`config.mk`:
```
export PLATFORM = ihp-sg13g2
export DESIGN_NAME = enet_rx_packer_flat
export DESIGN_NICKNAME = d
export VERILOG_FILES = /design/src/rtl/enet_rx_packer_if.sv /design/src/rtl/enet_rx_packer.sv /design/src/flat_wrapper.sv
export SDC_FILE = /design/constraint.sdc
export NUM_CORES = 1
export LEC_CHECK = 0
export ABC_AREA = 1
export BUFFER_PORTS_ARGS = -buffer_cell sg13g2_buf_2
export CORE_UTILIZATION = 50
export CTS_BUF_LIST = sg13g2_buf_4
export DETAILED_ROUTE_END_ITERATION = 6
export PLACE_DENSITY = 0.72
export REMOVE_ABC_BUFFERS = 1
export SYNTH_ARGS = -nofsm -noshare
export SYNTH_HDL_FRONTEND = slang
export SYNTH_SLANG_ARGS = --single-unit
```
`constraint.sdc`:
```
create_clock -name clk -period 3.4 [get_ports clk]
set_clock_uncertainty 0.2 [all_clocks]
set_input_delay 0.34 -clock clk [delete_from_list [all_inputs] [get_ports clk]]
set_output_delay 0.34 -clock clk [all_outputs]
set_load 0.005 [all_outputs]
```
`src/rtl/enet_rx_packer_if.sv`:
```
// Bus bundle for enet_rx_packer: MAC RX byte stream, FIFO write side and
// frame status handshake.
//   master : the packer (consumes RX stream, drives FIFO/status)
//   slave  : the surroundings (MAC, FIFO, DMA/register side)
// Optional drop counter signals exist only with ENET_RX_DROP_CNT_EN defined.
interface enet_rx_packer_if #(
  parameter int unsigned ADDR_WIDTH = 6,
  parameter int unsigned LEN_WIDTH  = 16
);
  logic                  rx_valid;
  logic [7:0]            rx_data;
  logic                  rx_sof;
  logic                  rx_eof;
  logic                  rx_err;
  logic [ADDR_WIDTH-1:0] fifo_data_cnt;
  logic                  fifo_wready;
  logic [31:0]           fifo_wdata;
  logic                  fifo_flush;
  logic                  frame_valid;
  logic [LEN_WIDTH-1:0]  frame_len;
  logic                  frame_ready;
`ifdef ENET_RX_DROP_CNT_EN
  logic [15:0]           drop_cnt;
  logic                  drop_cnt_clr;

  modport master (
    input  rx_valid, rx_data, rx_sof, rx_eof, rx_err, fifo_data_cnt, frame_ready,
           drop_cnt_clr,
    output fifo_wready, fifo_wdata, fifo_flush, frame_valid, frame_len, drop_cnt
  );
  modport slave (
    output rx_valid, rx_data, rx_sof, rx_eof, rx_err, fifo_data_cnt, frame_ready,
           drop_cnt_clr,
    input  fifo_wready, fifo_wdata, fifo_flush, frame_valid, frame_len, drop_cnt
  );
`else
  modport master (
    input  rx_valid, rx_data, rx_sof, rx_eof, rx_err, fifo_data_cnt, frame_ready,
    output fifo_wready, fifo_wdata, fifo_flush, frame_valid, frame_len
  );
  modport slave (
    output rx_valid, rx_data, rx_sof, rx_eof, rx_err, fifo_data_cnt, frame_ready,
    input  fifo_wready, fifo_wdata, fifo_flush, frame_valid, frame_len
  );
`endif
endinterface

```
`src/rtl/enet_rx_packer.sv`:
```
// enet_rx_packer: packs MAC RX bytes little-endian into 32-bit FIFO words,
// flushes the FIFO on bad/oversize/overflowing frames and reports each good
// frame's byte length through a valid/ready status handshake.
// Ports:
//   clk, rst_n : clock, asynchronous active-low reset
//   bus        : enet_rx_packer_if.master (RX stream in, FIFO write/flush out,
//                frame_valid/frame_len out, frame_ready in)
// Optional: define ENET_RX_DROP_CNT_EN to add the saturating dropped-frame
// counter (bus.drop_cnt) with synchronous clear (bus.drop_cnt_clr).
module enet_rx_packer #(
  parameter int unsigned ADDR_WIDTH = 6,
  parameter int unsigned LEN_WIDTH  = 16,
  parameter int unsigned MAX_LEN    = 1522
) (
  input logic              clk,
  input logic              rst_n,
  enet_rx_packer_if.master bus
);

  localparam int unsigned DEPTH = 1 << ADDR_WIDTH;
  localparam logic [ADDR_WIDTH-1:0] CNT_FULL = ADDR_WIDTH'(DEPTH - 1);

  typedef enum logic [1:0] {S_IDLE, S_RECV, S_DONE, S_DROP} state_t;

  state_t               r_state, w_state_nxt;
  logic [1:0]           r_idx, w_idx_nxt;
  logic [31:0]          r_word, w_word_nxt;
  logic [LEN_WIDTH-1:0] r_len, w_len_nxt;
  logic                 r_wready, w_wready_nxt;
  logic [31:0]          r_wdata, w_wdata_nxt;
  logic                 r_flush, w_flush_nxt;
  logic                 r_fvalid, w_fvalid_nxt;
  logic [LEN_WIDTH-1:0] r_flen, w_flen_nxt;
  logic                 w_drop;

  logic                 w_busy;
  logic [31:0]          w_packed;
  logic [LEN_WIDTH-1:0] w_len_inc;
  logic                 w_len_over;
  logic                 w_need_wr;
  logic                 w_ovf;
  logic                 w_abort;

  // A new frame may only start once the previous status is consumed and the FIFO drained
  assign w_busy = r_fvalid | (bus.fifo_data_cnt != '0);

  // Accumulator upper bytes are always zero, so OR-ing in the new lane also pads partials
  assign w_packed   = r_word | (32'(bus.rx_data) << {r_idx, 3'b000});
  assign w_len_inc  = (r_len == {LEN_WIDTH{1'b1}}) ? r_len : r_len + LEN_WIDTH'(1);
  assign w_len_over = (32'(r_len) >= MAX_LEN);
  assign w_need_wr  = (r_idx == 2'd3) | bus.rx_eof;
  assign w_ovf      = w_need_wr & (bus.fifo_data_cnt == CNT_FULL);
  assign w_abort    = bus.rx_sof | bus.rx_err | w_len_over | w_ovf;

  // State and output registers
  always_ff @(posedge clk or negedge rst_n) begin
    if (!rst_n) begin
      r_state  <= S_IDLE;
      r_idx    <= '0;
      r_word   <= '0;
      r_len    <= '0;
      r_wready <= 1'b0;
      r_wdata  <= '0;
      r_flush  <= 1'b0;
      r_fvalid <= 1'b0;
      r_flen   <= '0;
    end else begin
      r_state  <= w_state_nxt;
      r_idx    <= w_idx_nxt;
      r_word   <= w_word_nxt;
      r_len    <= w_len_nxt;
      r_wready <= w_wready_nxt;
      r_wdata  <= w_wdata_nxt;
      r_flush  <= w_flush_nxt;
      r_fvalid <= w_fvalid_nxt;
      r_flen   <= w_flen_nxt;
    end
  end

  // Next-state and output decode
  always_comb begin
    w_state_nxt  = r_state;
    w_idx_nxt    = r_idx;
    w_word_nxt   = r_word;
    w_len_nxt    = r_len;
    w_wready_nxt = 1'b0;
    w_wdata_nxt  = r_wdata;
    w_flush_nxt  = 1'b0;
    w_fvalid_nxt = r_fvalid & ~bus.frame_ready;
    w_flen_nxt   = r_flen;
    w_drop       = 1'b0;

    unique case (r_state)
      S_IDLE: begin
        if (bus.rx_valid && bus.rx_sof) begin
          if (w_busy || bus.rx_err) begin
            // Nothing written yet, so discard without flushing
            w_drop      = 1'b1;
            w_state_nxt = bus.rx_eof ? S_IDLE : S_DROP;
          end else if (bus.rx_eof) begin
            w_len_nxt    = LEN_WIDTH'(1);
            w_wready_nxt = 1'b1;
            w_wdata_nxt  = 32'(bus.rx_data);
            w_word_nxt   = '0;
            w_idx_nxt    = '0;
            w_state_nxt  = S_DONE;
          end else begin
            w_len_nxt   = LEN_WIDTH'(1);
            w_word_nxt  = 32'(bus.rx_data);
            w_idx_nxt   = 2'd1;
            w_state_nxt = S_RECV;
          end
        end
      end

      S_RECV: begin
        if (bus.rx_valid) begin
          if (w_abort) begin
            // Flush takes the place of any pending write
            w_flush_nxt = 1'b1;
            w_word_nxt  = '0;
            w_idx_nxt   = '0;
            w_len_nxt   = '0;
            w_drop      = 1'b1;
            w_state_nxt = bus.rx_eof ? S_IDLE : S_DROP;
          end else begin
            w_len_nxt = w_len_inc;
            if (w_need_wr) begin
              w_wready_nxt = 1'b1;
              w_wdata_nxt  = w_packed;
              w_word_nxt   = '0;
              w_idx_nxt    = '0;
            end else begin
              w_word_nxt = w_packed;
              w_idx_nxt  = r_idx + 2'd1;
            end
            if (bus.rx_eof) w_state_nxt = S_DONE;
          end
        end
      end

      S_DONE: begin
        w_fvalid_nxt = 1'b1;
        w_flen_nxt   = r_len;
        w_len_nxt    = '0;
        w_idx_nxt    = '0;
        w_word_nxt   = '0;
        w_state_nxt  = S_IDLE;
        // Status is about to become pending, so a frame starting here is busy-dropped
        if (bus.rx_valid && bus.rx_sof) begin
          w_drop      = 1'b1;
          w_state_nxt = bus.rx_eof ? S_IDLE : S_DROP;
        end
      end

      S_DROP: begin
        if (bus.rx_valid && bus.rx_eof) w_state_nxt = S_IDLE;
      end

      default: w_state_nxt = S_IDLE;
    endcase
  end

  assign bus.fifo_wready = r_wready;
  assign bus.fifo_wdata  = r_wdata;
  assign bus.fifo_flush  = r_flush;
  assign bus.frame_valid = r_fvalid;
  assign bus.frame_len   = r_flen;

`ifdef ENET_RX_DROP_CNT_EN
  logic [15:0] r_drop_cnt;

  // Saturating dropped-frame counter; clear wins over increment
  always_ff @(posedge clk or negedge rst_n) begin
    if (!rst_n) begin
      r_drop_cnt <= '0;
    end else if (bus.drop_cnt_clr) begin
      r_drop_cnt <= '0;
    end else if (w_drop && (r_drop_cnt != 16'hFFFF)) begin
      r_drop_cnt <= r_drop_cnt + 16'd1;
    end
  end

  assign bus.drop_cnt = r_drop_cnt;
`else
  logic w_unused_drop;
  assign w_unused_drop = w_drop;
`endif

endmodule

```
`src/flat_wrapper.sv`:
```
// flat-port wrapper written by rule: the top's interface ports become plain ports
module enet_rx_packer_flat 
#(
  parameter int unsigned ADDR_WIDTH = 6,
  parameter int unsigned LEN_WIDTH  = 16,
  parameter int unsigned MAX_LEN    = 1522
)
  (clk, rst_n, bus_rx_valid, bus_rx_data, bus_rx_sof, bus_rx_eof, bus_rx_err, bus_fifo_data_cnt, bus_frame_ready, bus_fifo_wready, bus_fifo_wdata, bus_fifo_flush, bus_frame_valid, bus_frame_len);
  enet_rx_packer_if #(.ADDR_WIDTH(ADDR_WIDTH), .LEN_WIDTH(LEN_WIDTH)) bus_i ();
  input logic clk;
  input logic rst_n;
  input wire logic [$bits(bus_i.rx_valid)-1:0] bus_rx_valid;
  input wire logic [$bits(bus_i.rx_data)-1:0] bus_rx_data;
  input wire logic [$bits(bus_i.rx_sof)-1:0] bus_rx_sof;
  input wire logic [$bits(bus_i.rx_eof)-1:0] bus_rx_eof;
  input wire logic [$bits(bus_i.rx_err)-1:0] bus_rx_err;
  input wire logic [$bits(bus_i.fifo_data_cnt)-1:0] bus_fifo_data_cnt;
  input wire logic [$bits(bus_i.frame_ready)-1:0] bus_frame_ready;
  output wire logic [$bits(bus_i.fifo_wready)-1:0] bus_fifo_wready;
  output wire logic [$bits(bus_i.fifo_wdata)-1:0] bus_fifo_wdata;
  output wire logic [$bits(bus_i.fifo_flush)-1:0] bus_fifo_flush;
  output wire logic [$bits(bus_i.frame_valid)-1:0] bus_frame_valid;
  output wire logic [$bits(bus_i.frame_len)-1:0] bus_frame_len;
  assign bus_i.rx_valid = bus_rx_valid;
  assign bus_i.rx_data = bus_rx_data;
  assign bus_i.rx_sof = bus_rx_sof;
  assign bus_i.rx_eof = bus_rx_eof;
  assign bus_i.rx_err = bus_rx_err;
  assign bus_i.fifo_data_cnt = bus_fifo_data_cnt;
  assign bus_i.frame_ready = bus_frame_ready;
  assign bus_fifo_wready = bus_i.fifo_wready;
  assign bus_fifo_wdata = bus_i.fifo_wdata;
  assign bus_fifo_flush = bus_i.fifo_flush;
  assign bus_frame_valid = bus_i.frame_valid;
  assign bus_frame_len = bus_i.frame_len;
  enet_rx_packer #(.ADDR_WIDTH(ADDR_WIDTH), .LEN_WIDTH(LEN_WIDTH), .MAX_LEN(MAX_LEN)) u_core (.clk(clk), .rst_n(rst_n), .bus(bus_i));
endmodule
```
==> results.py, run 1 <==
metrics = {
    "outcome": {
        "outcome": "finished, violations left",
        "violations": "fanout limit",
    },
    "routing": {
        "antenna_left": 0,
        "routedWlPerCell_um": 23.3,
        "routed_wl_um": 15700,
        "vias": 4031,
        "via_per_inst": 5.99,
        "first_pass_iters": 4,
        "drc": 0,
        "dr.first_iter.drc_count": 182,
    },
    "placed_design": {
        "portBuffers": 66,
        "gp_congestion": 0.550,
        "placed_cell_area_um2": 9400,
        "place_inst": 652,
        "hpwl_um": 12400,
    },
    "layout": {
        "area_growth_pct": 9.91,
        "diodes": 0,
        "final_common_cell": "dfrbpq_1",
        "multi_input_area_um2": 3370,
        "final_cells": 673,
        "nets": 693,
        "drive_above_1_share_pct": 24.1,
        "final_cell_area_um2": 9680,
        "fillers": 926,
        "postLayoutCoreUtil_pct": 57.0,
        "regArea_um2": 4560,
        "layout_common_cells": "dfrbpq_1 (93), nand3_1 (87), inv_1 (66), buf_2 (66), nand2_2 (64)",
    },
    "clocking": {
        "clk_pin_slew_ns": 0.05,
        "cts_resized": 0,
        "clock-root-buffer": "buf_4",
        "numCtsBuffers": 17,
        "cts_buffer_depth": 2,
        "clock-sinks": 93,
        "cts_hold_buf": 1,
        "cts_setup_buffers": 0,
        "clk_latency_ns": 0.29,
        "cts_max_level": 4,
        "tritoncts": "built",
    },
    "floorplanning": {
        "ioPinCount": 72,
        "die-area_um2": 28100,
        "core_um2": 17000,
        "taps": 0,
        "start_util_pct": 51.9,
        "fp.dieH_um": 168,
        "die_w_um": 168,
        "rows": 34,
    },
    "timing": {
        "finalCritPeriodShare_pct": 55.6,
        "slew_headroom_pct": 89.1,
        "finalHoldViolCount": 0,
        "setup_viol": 0,
        "drv_fanout": 1,
        "fin_crit_ns": 1.89,
        "tns_ns": 0,
        "drv_slew": 0,
        "tightestPinTransition_ns": 0.274,
        "fmaxAchievable_mhz": 529,
        "rsz0062_at_grt": "false",
    },
    "global_routing": {
        "antenna_found_initial": 0,
        "grt_max_degree": 17,
        "grt_pass1_vias": 4281,
        "grt_pass1_wl_um": 26200,
        "grt_overflow": 0,
        "grt_usage_pct": 7.89,
    },
    "critical_path": {
        "timing.critical_path.from_type": "register",
        "critical_path_class": "register to register",
        "cp.required_ns": 3.37,
        "arrival_ns": 1.86,
        "endpoint_kind": "register",
        "critical_path_peak_fanout": 8,
    },
    "yosys": {
        "mappedNetlistArea_um2": 8810,
        "seq_area_frac_synth_pct": 51.7,
        "syn_avg_cell_area_um2": 15.7,
        "synth_seq_cells": 93,
        "yosys_warnings": 1,
        "postSynthCellCount": 560,
        "yosysUniqueCellTypes": 26,
    },
    "power": {
        "pwr_density_cell_nw_per_um2": 374,
        "p_leak_nw": 502,
        "vdd_drop_max_mv": 5.51,
    },
    "job": {
        "drv_cap": 0,
    },
    "worst_hold_path": {
        "hold_class": "primary input to async pin",
    },
}
## final cells by class
cell class | instances | share of cell area, %
timing repair buffer | 130 | 11.1
inverter | 68 | 3.92
sequential | 93 | 47.1
clock inverter | 3 | 0.169
tie | 5 | 0.375
multi-input combinational | 357 | 34.8
clock buffer | 17 | 2.55
## stage by stage
stage | power [W] | setup WS [ns] | hold WS [ns]
global placement | 0.00319 | 1.38 | 0.0755
floorplan | 0.00271 | 1.06 | 0.0738
global route | 0.00385 | 1.34 | 0.0360
finish | 0.00362 | 1.51 | 0.0666
CTS | 0.00365 | 1.49 | 0.0557
detailed placement | 0.00323 | 1.29 | 0.0785
## kinds of logic (layout without fill, tap and decap cells)
kind of cell | after synthesis | after routing | synth area share, %
buf+inv | 109 | 218 | 9.89
mux | 2 | 2 | 0.412
simple gates | 242 | 242 | 25.7
other cells | 1 | 5 | 0.0824
xor+xnor | 3 | 3 | 0.495
flops | 93 | 93 | 51.7
compound gates | 110 | 110 | 11.6
## sequential cells by signal, summed over array words and instances, names as in the netlist
register / count
u_core.bus.fifo_wdata: 32
u_core.r_word: 32
u_core.bus.frame_len: 11
u_core.r_len: 11
u_core.r_idx: 2
u_core.r_state: 2
u_core.bus.fifo_flush: 1
u_core.bus.fifo_wready: 1
u_core.bus.frame_valid: 1
## worst paths after layout
path / startpoint / to / slack, ns / depth (start not counted)
min in group clk: bus_rx_valid / u_core.bus.fifo_flush / 0.08 / 2
worst max-delay path: u_core.r_len[7] / u_core.bus.fifo_wdata[15] / 1.51 / 12
worst min-delay path: rst_n / u_core.bus.fifo_wdata[24] / 0.07 / 1
max in group asynchronous: rst_n / u_core.bus.fifo_wdata[31] / 2.20 / 4
worst min register to register: u_core.bus.fifo_wdata[28] / u_core.bus.fifo_wdata[28] / 0.09 / 2
worst max register to register: u_core.r_len[7] / u_core.bus.fifo_wdata[15] / 1.51 / 12
## worst max-delay path, cell delays in order (launching register included)
cell and delay, ns:
dfrbpq_1 0.23, nand3_1 0.15, nor2_2 0.09, nand2_2 0.06, nand2_2 0.03, nand2_2 0.06
nand4_1 0.06, nand2_2 0.14, nand2_2 0.13, buf_1 0.25, buf_1 0.26, nand2_2 0.09
nand2_2 0.03
## synthesized netlist by cell type, drive strengths merged
master	n	area share (%)
o21ai	48	4.9
nand2b	11	1.1
dfrbpq	93	52
nand3	87	9.0
nand3b	2	0.29
a22oi	12	1.5
nor2b	4	0.41
buf	41	5.6
nand4	1	0.12
and3	2	0.29
inv	68	4.3
mux2	2	0.41
nand2	84	9.6
nor3	15	1.7
a21oi	50	5.2
tielo	1	0.082
xnor2	3	0.49
nor2	36	3.3
## power by group
group | switching [W] | internal, W
sequential | 0.000123 | 0.00193
combinational | 0.000714 | 0.000434
clock | 0.000233 | 0.000185
total | 0.00107 | 0.00255
## metal layers
layer	wire, um	GRT usage [%]	vias up
Metal1	-	-	2130
Metal2	8360	19.9	1814
Metal3	6940	12.4	85
Metal4	393	0.0810	2
Metal5	22	0	-
Power figures use the tool's default switching activity.
==> inputs of run 2 (changes only) <==
--- a/config.mk
+++ b/config.mk
@@ -5,12 +5,12 @@
 export SDC_FILE = /design/constraint.sdc
 export NUM_CORES = 1
 export LEC_CHECK = 0
-export ABC_AREA = 1
+export ABC_AREA = 0
 export BUFFER_PORTS_ARGS = -buffer_cell sg13g2_buf_2
 export CORE_UTILIZATION = 50
 export CTS_BUF_LIST = sg13g2_buf_4
 export DETAILED_ROUTE_END_ITERATION = 6
-export PLACE_DENSITY = 0.72
+export PLACE_DENSITY = 0.73
 export REMOVE_ABC_BUFFERS = 1
 export SYNTH_ARGS = -nofsm -noshare
 export SYNTH_HDL_FRONTEND = slang
==> constraint.sdc (replaced) <==
create_clock -name clk -period 1.8 [get_ports clk]
set_clock_uncertainty 0.2 [all_clocks]
set_input_delay 0.18 -clock clk [delete_from_list [all_inputs] [get_ports clk]]
set_output_delay 0.18 -clock clk [all_outputs]
set_load 0.005 [all_outputs]
==> run 2 against run 1 <==
The flow still finishes with violations (fanout limit); cell count is 9.4% lower; non-clock buffer count rose by 20; synthesized cell count decreased by 16%; area after synthesis shrank 9.4%; sequential share of layout area increased by 1.9 points; register-to-register slack worse by 1.4 ns; critical path type unchanged; largest power group unchanged; highest routed layer is now Metal4.
==> results.py, run 2 <==
metrics = {
    "power": {
        "vdd_drop_max_mv": 8.76,
        "pwr_density_cell_nw_per_um2": 545,
        "p_leak_nw": 441,
    },
    "timing": {
        "fin_crit_ns": 1.64,
        "tns_ns": 0,
        "layout_setup_ws_ns": 0.155,
        "fmaxAchievable_mhz": 608,
        "setup_viol": 0,
        "drv_fanout": 1,
        "finalCritPeriodShare_pct": 91.4,
        "tightestPinTransition_ns": 0.460,
        "rsz0062_at_grt": "false",
        "finalHoldViolCount": 0,
        "drv_slew": 0,
        "slew_headroom_pct": 81.7,
    },
    "job": {
        "drv_cap": 0,
    },
    "clocking": {
        "numCtsBuffers": 17,
        "cts_buffer_depth": 2,
        "tritoncts": "built",
        "clock-root-buffer": "buf_4",
        "cts_setup_buffers": 0,
        "cts_hold_buf": 13,
        "cts_max_level": 4,
        "cts_resized": 0,
        "clk_pin_slew_ns": 0.05,
        "clk_latency_ns": 0.29,
        "clock-sinks": 93,
    },
    "yosys": {
        "synth_flop_cell": "dfrbpq_1",
        "yosys_warnings": 1,
        "synth_seq_cells": 93,
        "mappedNetlistArea_um2": 7980,
        "syn_avg_cell_area_um2": 16.9,
        "postSynthCellCount": 473,
        "synthTopCellsByCount": "dfrbpq_1 (93), nand3_1 (71), a21oi_1 (66)",
        "yosys.cell_count.top_type": "dfrbpq_1",
        "yosysUniqueCellTypes": 33,
        "synth.top_cell.area_share_pct": 57.1,
        "seq_area_frac_synth_pct": 57.1,
        "ys_top_cells_by_area": "dfrbpq_1 (57%), nand3_1 (8.1%), a21oi_1 (7.5%)",
        "synth_largest_area_cell": "dfrbpq_1",
    },
    "critical_path": {
        "timing.critical_path.from_type": "register",
        "critical_path_peak_fanout": 8,
        "endpoint_kind": "register",
        "cp.required_ns": 1.75,
        "r2r_setup_slack_ns": 0.16,
        "critPathBufInv": 2,
        "critical_path_class": "register to register",
        "arrival_ns": 1.60,
        "crit_chain": "and3_2 > and4_1 > or4_1 > buf_8 > buf_1 > nand3_1 > o21ai_1",
        "slowest_stage": "and4_1",
        "critPathTopFamily": "simple AND/OR/NAND/NOR gates",
        "slowest_delay_ns": 0.23,
    },
    "routing": {
        "vias": 3792,
        "via_per_inst": 6.22,
        "routed_wl_um": 15300,
        "routed-wl-metal4_um": 367,
        "first_pass_iters": 4,
        "antenna_left": 0,
        "drt-metal2-wl_um": 8150,
        "dr.first_iter.drc_count": 255,
        "routedWlPerCell_um": 25.0,
        "wl_metal3_um": 6750,
        "drc": 0,
    },
    "floorplanning": {
        "ioPinCount": 72,
        "die-area_um2": 26000,
        "taps": 0,
        "start_util_pct": 50.9,
        "die_w_um": 161,
        "core_um2": 15700,
        "fp.dieH_um": 161,
        "rows": 33,
    },
    "global_routing": {
        "grt_pass1_wl_um": 24900,
        "grt_pass1_vias": 3951,
        "antenna_found_initial": 0,
        "grt_overflow": 0,
        "grt_usage_pct": 8.11,
        "grt_max_degree": 17,
    },
    "outcome": {
        "outcome": "finished, violations left",
        "violations": "fanout limit",
    },
    "layout": {
        "drive_above_1_share_pct": 16.4,
        "area_growth_pct": 16.6,
        "layout_common_cells": "dfrbpq_1 (93), buf_2 (73), nand3_1 (71), a21oi_1 (66), buf_1 (61)",
        "nets": 630,
        "postLayoutCoreUtil_pct": 59.3,
        "final_cells": 610,
        "fillers": 851,
        "diodes": 0,
        "final_common_cell": "dfrbpq_1",
    },
    "placed_design": {
        "hpwl_um": 11700,
        "dp_slack_ns": 0.166,
        "gp_congestion": 0.537,
        "place_inst": 577,
        "portBuffers": 66,
    },
    "worst_hold_path": {
        "hold_class": "primary input to register",
    },
}
-- run 2: metrics by stage --
stage | hold WS (ns) | instance area [um2] | power (W)
after floorplan | 0.0538 | 7660 | 0.00382
after global placement | 0.0743 | 8830 | 0.00428
after detailed placement | 0.0767 | 8830 | 0.00431
after CTS | 0.0187 | 9300 | 0.00510
after global routing | 0.0385 | 9300 | 0.00530
final | 0.0271 | 9300 | 0.00507
-- run 2: per-layer routing --
layer / GRT usage (%) / part of all wire (%)
Metal2: 20.4 / 53
Metal3: 12.8 / 44
Metal4: 0.140 / 2.4
Metal5: 0 / 0
-- run 2: power by group --
| part | total, W | internal (W) | switching (W) |
|---|---|---|---|
| clock | 0.000795 | 0.000350 | 0.000445 |
| combinational | 0.000870 | 0.000375 | 0.000495 |
| sequential | 0.00341 | 0.00327 | 0.000136 |
-- run 2: tightest hold or removal path, delay by kind of cell --
family | cells | cell delay (ns)
AOI/OAI and AO/OA | 2 | 0.13
and+or+nand+nor | 2 | 0.09
buffers and inverters | 1 | 0.08
-- run 2: path summary, 6_finish.rpt --
check | startpoint | endpoint | depth (start not counted)
worst max-delay path | u_core.r_len[4] | u_core.bus.fifo_wdata[18] | 7
worst min-delay path | bus_rx_sof | u_core.r_idx[0] | 5
worst max register to register | u_core.r_len[4] | u_core.bus.fifo_wdata[18] | 7
worst min register to register | u_core.bus.fifo_wdata[26] | u_core.bus.fifo_wdata[26] | 2
max in group asynchronous | rst_n | u_core.bus.fifo_wdata[30] | 4
min in group asynchronous | rst_n | u_core.r_len[0] | 2
-- run 2: logic make-up after synthesis --
family,synth area share (%)
AND/OR/NAND/NOR,17.3
multiplexers,0.455
buffers and inverters,7.71
AO/OA/AOI/OAI,17.4
other,0.0909
flip-flops,57.1
-- run 2: cell type report --
class                           count  area (um2)  share of cell area (%)
Clock buffer                       17         247                    2.65
Clock inverter                      3        16.3                   0.176
Inverter                           49         267                    2.87
Multi-Input combinational cell    293        2800                    30.1
Sequential cell                    93        4560                    49.0
Tie cell                            5        36.3                   0.390
Timing Repair Buffer              150        1380                    14.8
